[src/rtl/pipelined_mac_param.sv]
// Parametrised pipelined multiply-accumulate unit.
//
// Accepts one (a, b) pair per clock, tagged by in_valid. The product is
// formed one partial-product row per stage, then registered, and then
// folded into the accumulator. A pair sampled on edge k shows up with
// out_valid=1 after edge k+B_WIDTH+2, whatever the data and however
// many bubbles surround it.
//
// Parameters:
//   A_WIDTH   multiplicand width (>= 2)
//   B_WIDTH   multiplier width (>= 2); sets the number of row stages
//   ACC_WIDTH accumulator width (>= A_WIDTH+B_WIDTH)
//   SIGNED    0: unsigned operands, 1: two's-complement operands
//   SATURATE  1: clamp the accumulator on overflow, 0: wrap
//
// Ports:
//   clk       rising-edge clock
//   reset_n   asynchronous active-low reset
//   in_valid  qualifies a, b and acc_clear
//   a, b      operands
//   acc_clear the qualified product starts a new accumulation
//   out_valid product/acc refer to an item emerging this cycle
//   product   exact product of the emerging item (held while idle)
//   acc       accumulator including the emerging product (held while idle)
//   overflow  sticky overflow since the last clear
module pipelined_mac_param #(
  parameter int unsigned A_WIDTH   = 3,
  parameter int unsigned B_WIDTH   = 3,
  parameter int unsigned ACC_WIDTH = 8,
  parameter bit          SIGNED    = 1'b0,
  parameter bit          SATURATE  = 1'b1
) (
  input  logic                       clk,
  input  logic                       reset_n,
  input  logic                       in_valid,
  input  logic [A_WIDTH-1:0]         a,
  input  logic [B_WIDTH-1:0]         b,
  input  logic                       acc_clear,
  output logic                       out_valid,
  output logic [A_WIDTH+B_WIDTH-1:0] product,
  output logic [ACC_WIDTH-1:0]       acc,
  output logic                       overflow
);

  localparam int unsigned PW = A_WIDTH + B_WIDTH;

  // Stage s (0..B_WIDTH) holds the sum of rows 0..s-1. The operands are
  // only needed by stages that still have a row to add.
  logic [B_WIDTH-1:0][A_WIDTH-1:0] op_a_q, op_a_d;
  logic [B_WIDTH-1:0][B_WIDTH-1:0] op_b_q, op_b_d;
  logic [B_WIDTH:0]                vld_q, vld_d;
  logic [B_WIDTH:0]                clr_q, clr_d;
  logic [B_WIDTH:0][PW-1:0]        sum_q, sum_d;

  // Finished-product register, which keeps the row adders and the
  // accumulator adder in separate cycles.
  logic          prod_vld_q, prod_vld_d;
  logic          prod_clr_q, prod_clr_d;
  logic [PW-1:0] prod_q, prod_d;

  logic                 out_valid_q, out_valid_d;
  logic [PW-1:0]        product_q, product_d;
  logic [ACC_WIDTH-1:0] acc_q, acc_d;
  logic                 overflow_q, overflow_d;

  logic [PW-1:0]      a_ext;
  logic [PW-1:0]      row;
  logic [ACC_WIDTH:0] prod_ext;
  logic [ACC_WIDTH:0] acc_ext;
  logic [ACC_WIDTH:0] acc_sum;
  logic               acc_ovf;

  // Multiplier array: one partial-product row per stage.
  always_comb begin
    vld_d    = '0;
    clr_d    = '0;
    sum_d    = '0;
    op_a_d   = '0;
    op_b_d   = '0;
    a_ext    = '0;
    row      = '0;

    vld_d[0]  = in_valid;
    clr_d[0]  = in_valid & acc_clear;
    op_a_d[0] = a;
    op_b_d[0] = b;

    for (int unsigned s = 1; s < B_WIDTH; s++) begin
      op_a_d[s] = op_a_q[s-1];
      op_b_d[s] = op_b_q[s-1];
    end

    for (int unsigned s = 0; s < B_WIDTH; s++) begin
      a_ext = SIGNED ? {{B_WIDTH{op_a_q[s][A_WIDTH-1]}}, op_a_q[s]}
                     : {{B_WIDTH{1'b0}}, op_a_q[s]};
      row   = op_b_q[s][s] ? (a_ext << s) : '0;
      // The multiplier's MSB carries weight -2^(B_WIDTH-1) in two's complement,
      // so its row is subtracted; this also makes min*min come out exact.
      if (SIGNED && (s == B_WIDTH - 1)) begin
        sum_d[s+1] = sum_q[s] - row;
      end else begin
        sum_d[s+1] = sum_q[s] + row;
      end
      vld_d[s+1] = vld_q[s];
      clr_d[s+1] = clr_q[s];
    end
  end

  always_comb begin
    prod_vld_d = vld_q[B_WIDTH];
    prod_clr_d = clr_q[B_WIDTH];
    prod_d     = sum_q[B_WIDTH];
  end

  // Accumulator with optional saturation.
  always_comb begin
    prod_ext = SIGNED ? {{(ACC_WIDTH + 1 - PW){prod_q[PW-1]}}, prod_q}
                      : {{(ACC_WIDTH + 1 - PW){1'b0}}, prod_q};
    acc_ext  = SIGNED ? {acc_q[ACC_WIDTH-1], acc_q} : {1'b0, acc_q};
    acc_sum  = acc_ext + prod_ext;
    acc_ovf  = SIGNED ? ((acc_q[ACC_WIDTH-1] == prod_ext[ACC_WIDTH]) &&
                         (acc_sum[ACC_WIDTH-1] != acc_q[ACC_WIDTH-1]))
                      : acc_sum[ACC_WIDTH];

    out_valid_d = prod_vld_q;
    product_d   = product_q;
    acc_d       = acc_q;
    overflow_d  = overflow_q;

    if (prod_vld_q) begin
      product_d = prod_q;
      if (prod_clr_q) begin
        acc_d      = prod_ext[ACC_WIDTH-1:0];
        overflow_d = 1'b0;
      end else if (acc_ovf) begin
        overflow_d = 1'b1;
        if (SATURATE) begin
          // Signed overflow can only happen with matching signs, so the
          // accumulator's sign gives the clamp direction.
          if (!SIGNED) begin
            acc_d = '1;
          end else if (acc_q[ACC_WIDTH-1]) begin
            acc_d = {1'b1, {(ACC_WIDTH - 1){1'b0}}};
          end else begin
            acc_d = {1'b0, {(ACC_WIDTH - 1){1'b1}}};
          end
        end else begin
          acc_d = acc_sum[ACC_WIDTH-1:0];
        end
      end else begin
        acc_d = acc_sum[ACC_WIDTH-1:0];
      end
    end
  end

  always_ff @(posedge clk or negedge reset_n) begin
    if (!reset_n) begin
      op_a_q      <= '0;
      op_b_q      <= '0;
      vld_q       <= '0;
      clr_q       <= '0;
      sum_q       <= '0;
      prod_vld_q  <= 1'b0;
      prod_clr_q  <= 1'b0;
      prod_q      <= '0;
      out_valid_q <= 1'b0;
      product_q   <= '0;
      acc_q       <= '0;
      overflow_q  <= 1'b0;
    end else begin
      op_a_q      <= op_a_d;
      op_b_q      <= op_b_d;
      vld_q       <= vld_d;
      clr_q       <= clr_d;
      sum_q       <= sum_d;
      prod_vld_q  <= prod_vld_d;
      prod_clr_q  <= prod_clr_d;
      prod_q      <= prod_d;
      out_valid_q <= out_valid_d;
      product_q   <= product_d;
      acc_q       <= acc_d;
      overflow_q  <= overflow_d;
    end
  end

  assign out_valid = out_valid_q;
  assign product   = product_q;
  assign acc       = acc_q;
  assign overflow  = overflow_q;

endmodule

[config.mk]
export PLATFORM = asap7
export DESIGN_NAME = pipelined_mac_param
export DESIGN_NICKNAME = d
export VERILOG_FILES = /design/src/rtl/pipelined_mac_param.sv
export SDC_FILE = /design/constraint.sdc
export NUM_CORES = 1
export LEC_CHECK = 0
export BUFFER_PORTS_ARGS = -buffer_cell BUFx2_ASAP7_75t_R
export CAP_MARGIN = 5
export CORE_MARGIN = 0.75
export CORE_UTILIZATION = 53
export CORNER = BC
export DETAILED_ROUTE_END_ITERATION = 16
export GPL_TIMING_DRIVEN = 0
export PLACE_DENSITY = 0.79
export SETUP_SLACK_MARGIN = 15.0
export SLEW_MARGIN = 30
export SYNTH_ARGS = -nofsm -noshare
export SYNTH_HDL_FRONTEND = slang
export SYNTH_SLANG_ARGS = --single-unit
[constraint.sdc]
# times in ps, capacitances in fF
create_clock -name clk -period 230 [get_ports clk]
set_input_delay 46 -clock clk [delete_from_list [all_inputs] [get_ports clk]]
set_output_delay 46 -clock clk [all_outputs]
set_load 2 [all_outputs]
Yosys cells after proc, flatten, opt, wreduce, memory -nomap -nowiden
Index checks and enable logic that the tools add are counted.
{"block": "totals", "regBits": 65}
{"block": "classes", "add_sub_neg": 3, "muxes": 7, "bitwise_logic": 1, "n_reduce_logical": 2}
{"operator": "8-bit 2-to-1 mux", "n": 2}
{"operator": "8-bit by 6-bit adder with 9-bit output", "n": 1}
{"operator": "6-bit by 5-bit adder with 6-bit output", "n": 1}
{"operator": "3-bit by 4-bit adder with 5-bit output", "n": 1}
{"operator": "5-bit 2-to-1 mux", "n": 1}
{"operator": "4-bit 2-to-1 mux", "n": 1}
{"operator": "3-bit 2-to-1 mux", "n": 1}
{"operator": "1-bit 2-to-1 mux", "n": 2}
{"operator": "2-bit AND reduction", "n": 1}
{"operator": "2-bit nonzero test", "n": 1}
{"operator": "1-bit AND", "n": 1}

Depth between registers and ports, before layout
Gate-level depths: netlist of run 1.
{"block": "logic_depth", "word_depth": 3, "mapped_depth": 10}

Worst setup path before layout of run 1
Ideal clock, no wire load.
{"block": "synth_timing", "path_kind": "register to register", "start": "reg prod_q[0]", "end": "reg acc_q[2], in the netlist acc[2]", "t_arrival_ps": 223.9, "setup_slack_ps": -8.5, "path_stages_with_launch": 11, "path_buffers": 1, "synth_period_minus_slack_ps": 238.5, "cell_sequence": "DFFASRHQNx1 > BUFx2 > NOR2x1 > INVx1 > FAx1 > INVx1 > AO221x1 > AND2x4 > OA31x2 > AO222x2 > INVx2"}
{"block": "synth_via", "elab_chain_len": 3}
{"element": "from (decl)", "line_no": "59", "rtl": "logic [PW-1:0] prod_q, prod_d;"}
{"element": "from (signal assigned)", "line_no": "178", "rtl": "prod_q <= prod_d;"}
{"element": "8-bit by 6-bit adder with 9-bit output", "line_no": "120", "rtl": "acc_sum = acc_ext + prod_ext;"}
{"element": "8-bit 2-to-1 mux", "line_no": "135", "rtl": "end else if (acc_ovf) begin"}
{"element": "8-bit 2-to-1 mux", "line_no": "132", "rtl": "if (prod_clr_q) begin"}
{"element": "to (signal assigned)", "line_no": "168", "rtl": "acc_q <= '0;"}
{"element": "to (signal assigned)", "line_no": "181", "rtl": "acc_q <= acc_d;"}
{"element": "to (decl)", "line_no": "63", "rtl": "logic [ACC_WIDTH-1:0] acc_q, acc_d;"}
Every way passes these cells.
A chain may end at the register's enable or synchronous reset.

Worst setup path in the final report of run 1
{"block": "layout_timing", "start": "reg prod_q[0]", "end": "reg acc_q[0], in the netlist acc[0]"}
{"block": "layout_via", "elab_chain_len": 3}
{"element": "8-bit by 6-bit adder with 9-bit output", "line_no": "120"}
{"element": "8-bit 2-to-1 mux", "line_no": "135"}
{"element": "8-bit 2-to-1 mux (*)", "line_no": "132"}
Every way passes the cells marked *; elsewhere a longest branch is shown, timed or not.

==> results_dict.tcl, run 1 <==
set metrics [dict create \
    synth_area_leaders "DFFASRHQNx1, INVx1, OA21x2" \
    cts_tree "built" \
    ys_top_cells_by_count "DFFASRHQNx1, INVx1, OA21x2" \
    portBuffers 25 \
    synth.avg_cell_area_um2 0.171 \
    wirelength_um 477 \
    dieHeight_um 9.86 \
    yosysUniqueCellTypes 31 \
    numCtsBuffers 9 \
    synth.most_common_cell "DFFASRHQNx1" \
    io_pins 26 \
    post-place-ws_ps -9.89 \
    die_w_um 9.86 \
    synthAdderAreaFrac 0.0291 \
    multi_input_area_um2 10.7 \
    n_fill_cell 332 \
    skew_ps 3.71 \
    fmax_mhz 4290 \
    synth_top_area_cell "DFFASRHQNx1" \
    outcome "finished, violations left" \
    n_antenna_cell 0 \
    critPathKind "reg -> reg" \
    finalNonFillerCells 389 \
    synth-compound-area-share 0.134 \
    start_util 0.550 \
    min_path_type "in -> reg" \
    design.core.area_um2 67.4 \
    p_leak_nw 19.2 \
    critPathLaunchType "flip-flop" \
    nets 340 \
    root_buffer "BUFx2" \
    finalSetupViolations 4 \
    synth-xor-area-share 0.0260 \
    m4_length_um 31 \
    fin_util 0.682 \
    crit_path_end_kind "flip-flop" \
    drive_gt1_frac 0.322 \
    synth_simple_gate_area_frac 0.0977 \
    fp-row-count 30 \
    areaGrowthSynthToFinish_pct 24.1 \
    place_inst 361 \
    synth_comb_area_leader "compound AO/OA/AOI/OAI gates" \
    yosysTopAreaCellShare 0.625 \
    wl_m3_um 271 \
    p_per_area_nw_per_um2 23100 \
    synth_ff_type "DFFASRHQNx1" \
    vias 2109 \
    worst_pin_slew_ps 238 \
    register_area_um2 23.1 \
    drc 0 \
    grt_max_degree 62 \
    peakVddDrop_v 0.00652 \
    grt_pass1_vias 2098 \
    cts.sinks 61 \
    clockBufferDepth 2 \
    ys_warn_count 1 \
    layout_min_cycle_time_ps 233 \
    rsz0062_at_grt "true" \
    synth_seq_cells 61 \
    place_hpwl_um 329 \
    htreeDepth 3 \
    via_per_inst 5.42 \
    crit_required_ps 264 \
    hold_viol 0 \
    m2_length_um 160 \
    wire_per_inst_um 1.23 \
    gr-usage-all-layers 0.0678 \
    grt_remaining_overflow 0 \
    first_iter_violations 49 \
    first_pass_iters 4 \
    async_flop_share 1.00 \
    synth_area_um2 37.0 \
    worst_slack_ps -2.85 \
    ant_nets 0 \
    dieArea_um2 97.2 \
    timing.final.crit_share 1.01 \
    violations "setup timing" \
    maxCapViolCount 0 \
    cp_data_arrival_time_ps 267 \
    clk_pin_slew_ps 22 \
    slew_headroom 0.257 \
    yosysSeqAreaShare 0.625 \
    synthCells 216 \
    drv_slew 0 \
    grt_pass1_wl_um 841 \
    clkLatencyLatePin_ps 44 \
    place.gp.congestion 0.554 \
    cp_max_fo 7 \
]
power by group:
group | internal [W] | switching, W
clock | 0.000150 | 0.000132
sequential | 0.000376 | 0.0000444
combinational | 0.000191 | 0.000170
total | 0.000717 | 0.000346
worst max-delay path: stages (launching register included):
cell and delay, ps:
DFFASRHQNx1 41, BUFx3 17, NOR2x2 9, INVx2 7, FAx1 19, INVx1 14, AO221x2 30, AND2x4 15
OA31x2 26, BUFx3 19, AOI21x1 8, OA22x2 17
through the flow:
stage | total power (W) | cell area, µm² | setup TNS (ps) | hold WS [ps]
floorplan | 0.000713 | 39.7 | 0 | 29.1
global placement | 0.000771 | 43.3 | -14.8 | 30.9
detailed placement | 0.000776 | 43.3 | -19.5 | 31.3
CTS | 0.00107 | 45.9 | -1.89 | 9.35
global route | 0.00110 | 46.0 | -46.4 | 7.28
finish | 0.00106 | 46.0 | -5.14 | 10.3
repair_timing:
action / 4_1_cts / 5_1_grt
hold buffers: 7 / 0
pin swaps: 2 / 2
hold endpoints to repair: 7 / 0
endpoints found under the setup margin: 9 / 9
resized for setup: 0 / 1
setup buffers: 6 / 1
cells in the final DEF, fill, tap and decap left out, types with 5 or more instances in the layout:
cell type and instances:
AOI21x1 5, TIEHIx1 61, BUFx3 8, INVx1 52, NAND2x1 10, OA21x2 11, BUFx2 49, NOR2x1 8
OR2x2 8, DFFASRHQNx1 61
per-layer routing:
metal | part of all wire | global-route usage | vias up
M7 | 0 | 0 | -
M6 | 0 | 0 | 0
M5 | 0.027 | 0.0226 | 0
M4 | 0.065 | 0.0337 | 18
M3 | 0.57 | 0.150 | 74
M2 | 0.34 | 0.123 | 1212
M1 | - | - | 805
cell type report:
| class | instances | share of cell area |
|---|---|---|
| Tie cell | 61 | 0.0581 |
| Tap cell | 60 | 0.0381 |
| Clock buffer | 14 | 0.0327 |
| Buffer | 9 | 0.0178 |
| Timing Repair Buffer | 39 | 0.0641 |
| Sequential cell | 61 | 0.503 |
| Multi-Input combinational cell | 90 | 0.233 |
| Inverter | 55 | 0.0533 |
final timing paths:
path	startpoint	end	slack, ps	cells after the start
min reg2reg	clr_q[2]	clr_q[3]	28	1
max reg2reg	prod_q[0]	acc[0]	-3	11
min in group asynchronous	reset_n	product[1]	20	1
max in group asynchronous	reset_n	prod_q[1]	142	1
min	b[1]	op_b_d[4]	10	2
max	prod_q[0]	acc[0]	-3	11
state kept, by name, summed over array words and instances (netlist names):
register	cells
acc	8
sum_q	8
op_a_d	6
prod_d	6
prod_q	6
product	6
op_b_d	5
clr_q	4
vld_q	4
a_ext	3
op_b_q	1
out_valid	1
out_valid_d	1
overflow	1
prod_clr_q	1
cell families (layout without fill, tap and decap cells):
logic type | after synthesis | count (layout)
buffers and inverters | 64 | 117
DFF | 61 | 61
AOI/OAI and AO/OA | 39 | 39
and+or+nand+nor | 39 | 39
adders and majority gates | 6 | 6
xor gates and xnor gates | 6 | 6
other | 1 | 61
Note: power is estimated with default switching activity, not from simulation.
==> inputs of run 2 (changes only) <==
--- a/config.mk
+++ b/config.mk
@@ -8,11 +8,11 @@
 export BUFFER_PORTS_ARGS = -buffer_cell BUFx2_ASAP7_75t_R
 export CAP_MARGIN = 5
 export CORE_MARGIN = 0.75
-export CORE_UTILIZATION = 53
+export CORE_UTILIZATION = 55
 export CORNER = BC
 export DETAILED_ROUTE_END_ITERATION = 16
 export GPL_TIMING_DRIVEN = 0
-export PLACE_DENSITY = 0.79
+export PLACE_DENSITY = 0.78
 export SETUP_SLACK_MARGIN = 15.0
 export SLEW_MARGIN = 30
 export SYNTH_ARGS = -nofsm -noshare
==> constraint.sdc (replaced) <==
# times in ps, capacitances in fF
create_clock -name clk -period 240 [get_ports clk]
set_input_delay 48 -clock clk [delete_from_list [all_inputs] [get_ports clk]]
set_output_delay 48 -clock clk [all_outputs]
set_load 2 [all_outputs]
==> results_dict.tcl, run 2 (same netlist as run 1, synthesis figures left out) <==
set metrics [dict create \
    place_inst 361 \
    n_antenna_cell 0 \
    cp_data_arrival_time_ps 265 \
    grt_pass1_wl_um 844 \
    drive_gt1_frac 0.323 \
    first_iter_violations 39 \
    dieHeight_um 9.70 \
    place_hpwl_um 330 \
    swShare 0.326 \
    worst_pin_slew_ps 64.4 \
    p_int_w 0.000690 \
    fmax_mhz 4300 \
    p_comb_frac 0.343 \
    grt_remaining_overflow 0 \
    clockBufferDepth 2 \
    skew_ps 3.44 \
    drc 0 \
    slew_headroom 0.799 \
    path_cells "BUFx3 > NOR2x2 > INVx2 > FAx1 > INVx1 > AO221x2 > AND2x4 > OA31x2 > AO222x2 > INVx2" \
    root_buffer "BUFx2" \
    p_sw_w 0.000334 \
    peakVddDrop_v 0.00578 \
    r2r_cells 10 \
    critPathLaunchType "flip-flop" \
    post_cts_resized 0 \
    dieArea_um2 94.2 \
    numCtsBuffers 9 \
    path_buf_inv 4 \
    crit_slowest_cell "DFFASRHQNx1" \
    vias 2120 \
    portBuffers 25 \
    fp-row-count 30 \
    outcome "completed" \
    areaGrowthSynthToFinish_pct 25.8 \
    finalSetupViolations 0 \
    drv_slew 0 \
    worst_path_largest_cell_delay_ps 42 \
    whs_ps 3.33 \
    via_per_inst 5.42 \
    cp_common_cell "INVx2" \
    cts_tree "built" \
    clkPwrFrac 0.264 \
    finalNonFillerCells 391 \
    setup_tns_ps 0 \
    gr-usage-all-layers 0.0691 \
    htreeDepth 3 \
    timing.final.crit_share 0.969 \
    crit_path_end_kind "flip-flop" \
    ant_nets 0 \
    nets 341 \
    worst_slack_ps 7.45 \
    grt_max_degree 62 \
    maxCapViolCount 0 \
    clk_pin_slew_ps 21 \
    p_seq_frac 0.393 \
    rsz0062_at_grt "true" \
    cp_max_fo 7 \
    cts.sinks 61 \
    die_w_um 9.70 \
    wire_per_inst_um 1.24 \
    design.core.area_um2 66.0 \
    final_cell_mix "DFFASRHQNx1, TIEHIx1, INVx1" \
    place.gp.congestion 0.564 \
    p_per_area_nw_per_um2 22000 \
    first_pass_iters 4 \
    clkLatencyLatePin_ps 44 \
    grt_pass1_vias 2042 \
    critPathKind "reg -> reg" \
    min_path_type "in -> async" \
    io_pins 26 \
    wirelength_um 485 \
    start_util 0.560 \
    post-place-ws_ps 0.219 \
    hold_viol 0 \
    layout_min_cycle_time_ps 233 \
    critical-path-top-delay-family "compound AO/OA/AOI/OAI gates" \
    path_depth 10 \
    p_leak_nw 19.7 \
    crit_required_ps 273 \
]
run 2: worst paths after layout:
check / end / slack [ps] / startpoint
worst min-delay path: product[0] / 3 / reset_n
max in group asynchronous: prod_d[3] / 161 / reset_n
worst min register to register: prod_q[1] / 28 / prod_d[1]
worst max-delay path: acc[2] / 7 / prod_q[0]
worst max register to register: acc[2] / 7 / prod_q[0]
min in group clk: op_b_d[3] / 12 / b[0]
run 2: layer usage:
layer	wire length (µm)	vias to the layer above	GRT usage
M4	34	31	0.0308
M6	0	0	0
M5	18	0	0.0344
M1	-	808	-
M7	0	-	0
M2	157	1189	0.127
M3	274	92	0.146
run 2: power groups by stage:
stage | combinational [W] | sequential, W | clock, W
detailed placement | 0.000332 | 0.000413 | 0
floorplan | 0.000276 | 0.000407 | 0
global placement | 0.000327 | 0.000412 | 0
global route | 0.000367 | 0.000406 | 0.000287
finish | 0.000351 | 0.000403 | 0.000270
CTS | 0.000344 | 0.000403 | 0.000273
run 2: worst reg2reg max path: stages, from the launching register on:
cell and delay, ps:
DFFASRHQNx1 42, BUFx3 17, NOR2x2 9, INVx2 7, FAx1 21, INVx1 15
AO221x2 30, AND2x4 15, OA31x2 26, AO222x2 35, INVx2 6
run 2: timing repair:
item | CTS | global route
hold buffers | 6 | 1
endpoints found under the hold margin | 6 | 1
pin swaps | 4 | 1
endpoints found under the setup margin | 9 | 9
setup buffers | 5 | 1
run 2: through the flow:
stage / util / power [W] / cell area, µm²
after floorplan: - / 0.000683 / 39.7
after global placement: 0.656 / 0.000738 / 43.3
after detailed placement: 0.656 / 0.000745 / 43.3
after CTS: 0.693 / 0.00102 / 45.8
after global routing: 0.705 / 0.00106 / 46.6
final: 0.705 / 0.00102 / 46.6
run 2: layout make-up:
class	instances	area [µm²]
inverter	55	2.43
fill	340	19.5
clock buffer	15	1.56
tie	61	2.67
sequential	61	23.1
timing repair buffer	40	3.50
tap	60	1.75
multi-input combinational	90	10.7
buffer	9	0.816
==> inputs of run 3 (changes only) <==
==> constraint.sdc (replaced) <==
# times in ps, capacitances in fF
create_clock -name clk -period 240 [get_ports clk]
set_input_delay 36 -clock clk [delete_from_list [all_inputs] [get_ports clk]]
set_output_delay 36 -clock clk [all_outputs]
set_load 2 [all_outputs]
==> results_dict.tcl, run 3 (same netlist as run 1, synthesis figures left out) <==
set metrics [dict create \
    min_path_type "in -> async" \
    r2r_end "acc[2]" \
    p_comb_frac 0.345 \
    drv_slew 0 \
    worst_path_largest_cell_delay_ps 42 \
    crit_required_ps 273 \
    p_per_area_nw_per_um2 21800 \
    vias 2137 \
    r2r_cells 10 \
    cp_data_arrival_time_ps 265 \
    stdcell_area_um2 47.2 \
    via_per_inst 5.34 \
    swShare 0.327 \
    post-place-ws_ps 0.219 \
    portBuffers 25 \
    p_sw_w 0.000337 \
    p_int_w 0.000692 \
    critical-path-top-delay-family "compound AO/OA/AOI/OAI gates" \
    areaGrowthSynthToFinish_pct 27.5 \
    gr-usage-all-layers 0.0707 \
    clkPwrFrac 0.264 \
    finalNonFillerCells 400 \
    maxCapViolCount 0 \
    numCtsBuffers 9 \
    design.core.area_um2 66.0 \
    p_seq_frac 0.391 \
    reg2reg_slack_ps 8 \
    path_depth 10 \
    worst_pin_slew_ps 64.9 \
    wire_per_inst_um 1.25 \
    dieArea_um2 94.2 \
    final_cell_mix "DFFASRHQNx1, TIEHIx1, BUFx2" \
    whs_ps 2.84 \
    peakVddDrop_v 0.00580 \
    wirelength_um 499 \
    clockBufferDepth 2 \
    first_pass_iters 4 \
    crit_slowest_cell "DFFASRHQNx1" \
    path_buf_inv 4 \
    grt_pass1_vias 2084 \
    path_cells "BUFx3 > NOR2x2 > INVx2 > FAx1 > INVx1 > AO221x2 > AND2x4 > OA31x2 > AO222x2 > INVx2" \
    hold_viol 0 \
    crit_path_end_kind "flip-flop" \
    critPathLaunchType "flip-flop" \
    start_util 0.560 \
    cts_tree "built" \
    drc 0 \
    grt_remaining_overflow 0 \
    r2r-start "prod_q[0]" \
    die_w_um 9.70 \
    worst_slack_ps 7.62 \
    layout_min_cycle_time_ps 232 \
    fmax_mhz 4300 \
    clk_pin_slew_ps 21 \
    dieHeight_um 9.70 \
    place.gp.congestion 0.564 \
    finalSetupViolations 0 \
    clkLatencyLatePin_ps 43 \
    grt_pass1_wl_um 863 \
    htreeDepth 3 \
    cts.sinks 61 \
    io_pins 26 \
    cp_common_cell "INVx2" \
    n_fill_cell 333 \
    p_leak_nw 20.1 \
    post_cts_resized 0 \
    outcome "completed" \
    timing.final.crit_share 0.968 \
    ant_nets 0 \
    place_inst 361 \
    fp-row-count 30 \
    place_hpwl_um 330 \
    grt_max_degree 62 \
    placed_area_um2 43.3 \
    n_antenna_cell 0 \
    skew_ps 3.31 \
    drive_gt1_frac 0.341 \
    slew_headroom 0.797 \
    first_iter_violations 32 \
    nets 350 \
    root_buffer "BUFx2" \
    critPathKind "reg -> reg" \
    rsz0062_at_grt "true" \
    cp_max_fo 7 \
]
run 3: changes by cell type in the layout (fill, tap and decap cells not counted):
cell / change
BUFx2: +9
run 3: power by group through the flow:
stage	clock network [W]	registers (W)	logic, W
after floorplan	0	0.000407	0.000276
after CTS	0.000273	0.000403	0.000346
after global routing	0.000287	0.000406	0.000370
after detailed placement	0	0.000413	0.000332
final	0.000272	0.000402	0.000354
after global placement	0	0.000412	0.000327
run 3: worst max-delay path by stage:
| stage | from | end |
|---|---|---|
| after floorplan | prod_q[0] | acc[2] |
| after global placement | prod_q[0] | acc[2] |
| after detailed placement | prod_q[0] | acc[2] |
| after CTS | prod_q[0] | acc[2] |
| after global routing | prod_q[0] | acc[2] |
| final | prod_q[0] | acc[2] |
run 3: layout make-up:
type                            count  area (µm²)  share of cell area
Tap cell                           60        1.75              0.0371
Multi-Input combinational cell     90        10.7               0.227
Tie cell                           61        2.67              0.0565
Sequential cell                    61        23.1               0.490
Buffer                              9       0.816              0.0173
Inverter                           55        2.43              0.0516
Clock buffer                       15        1.56              0.0330
Timing Repair Buffer               49        4.16              0.0880
run 3: what timing repair did:
item / 4_1_cts / 5_1_grt
pin swaps: 4 / 1
hold buffers: 14 / 2
endpoints found under the hold margin: 8 / 11
setup buffers: 5 / 1
setup endpoints to repair: 9 / 9
run 3: metal layers:
| metal | global-route usage | wire length (µm) | vias to the layer above |
|---|---|---|---|
| M7 | 0 | 0 | - |
| M1 | - | - | 826 |
| M5 | 0.0344 | 17 | 0 |
| M2 | 0.129 | 163 | 1202 |
| M6 | 0 | 0 | 0 |
| M4 | 0.0312 | 33 | 30 |
| M3 | 0.152 | 285 | 79 |
run 3: metrics by stage:
step | util | total power, W | TNS, ps
floorplan | - | 0.000683 | 0
global placement | 0.656 | 0.000738 | 0
detailed placement | 0.656 | 0.000745 | 0
CTS | 0.702 | 0.00102 | 0
global route | 0.715 | 0.00106 | -0.0980
finish | 0.715 | 0.00103 | 0
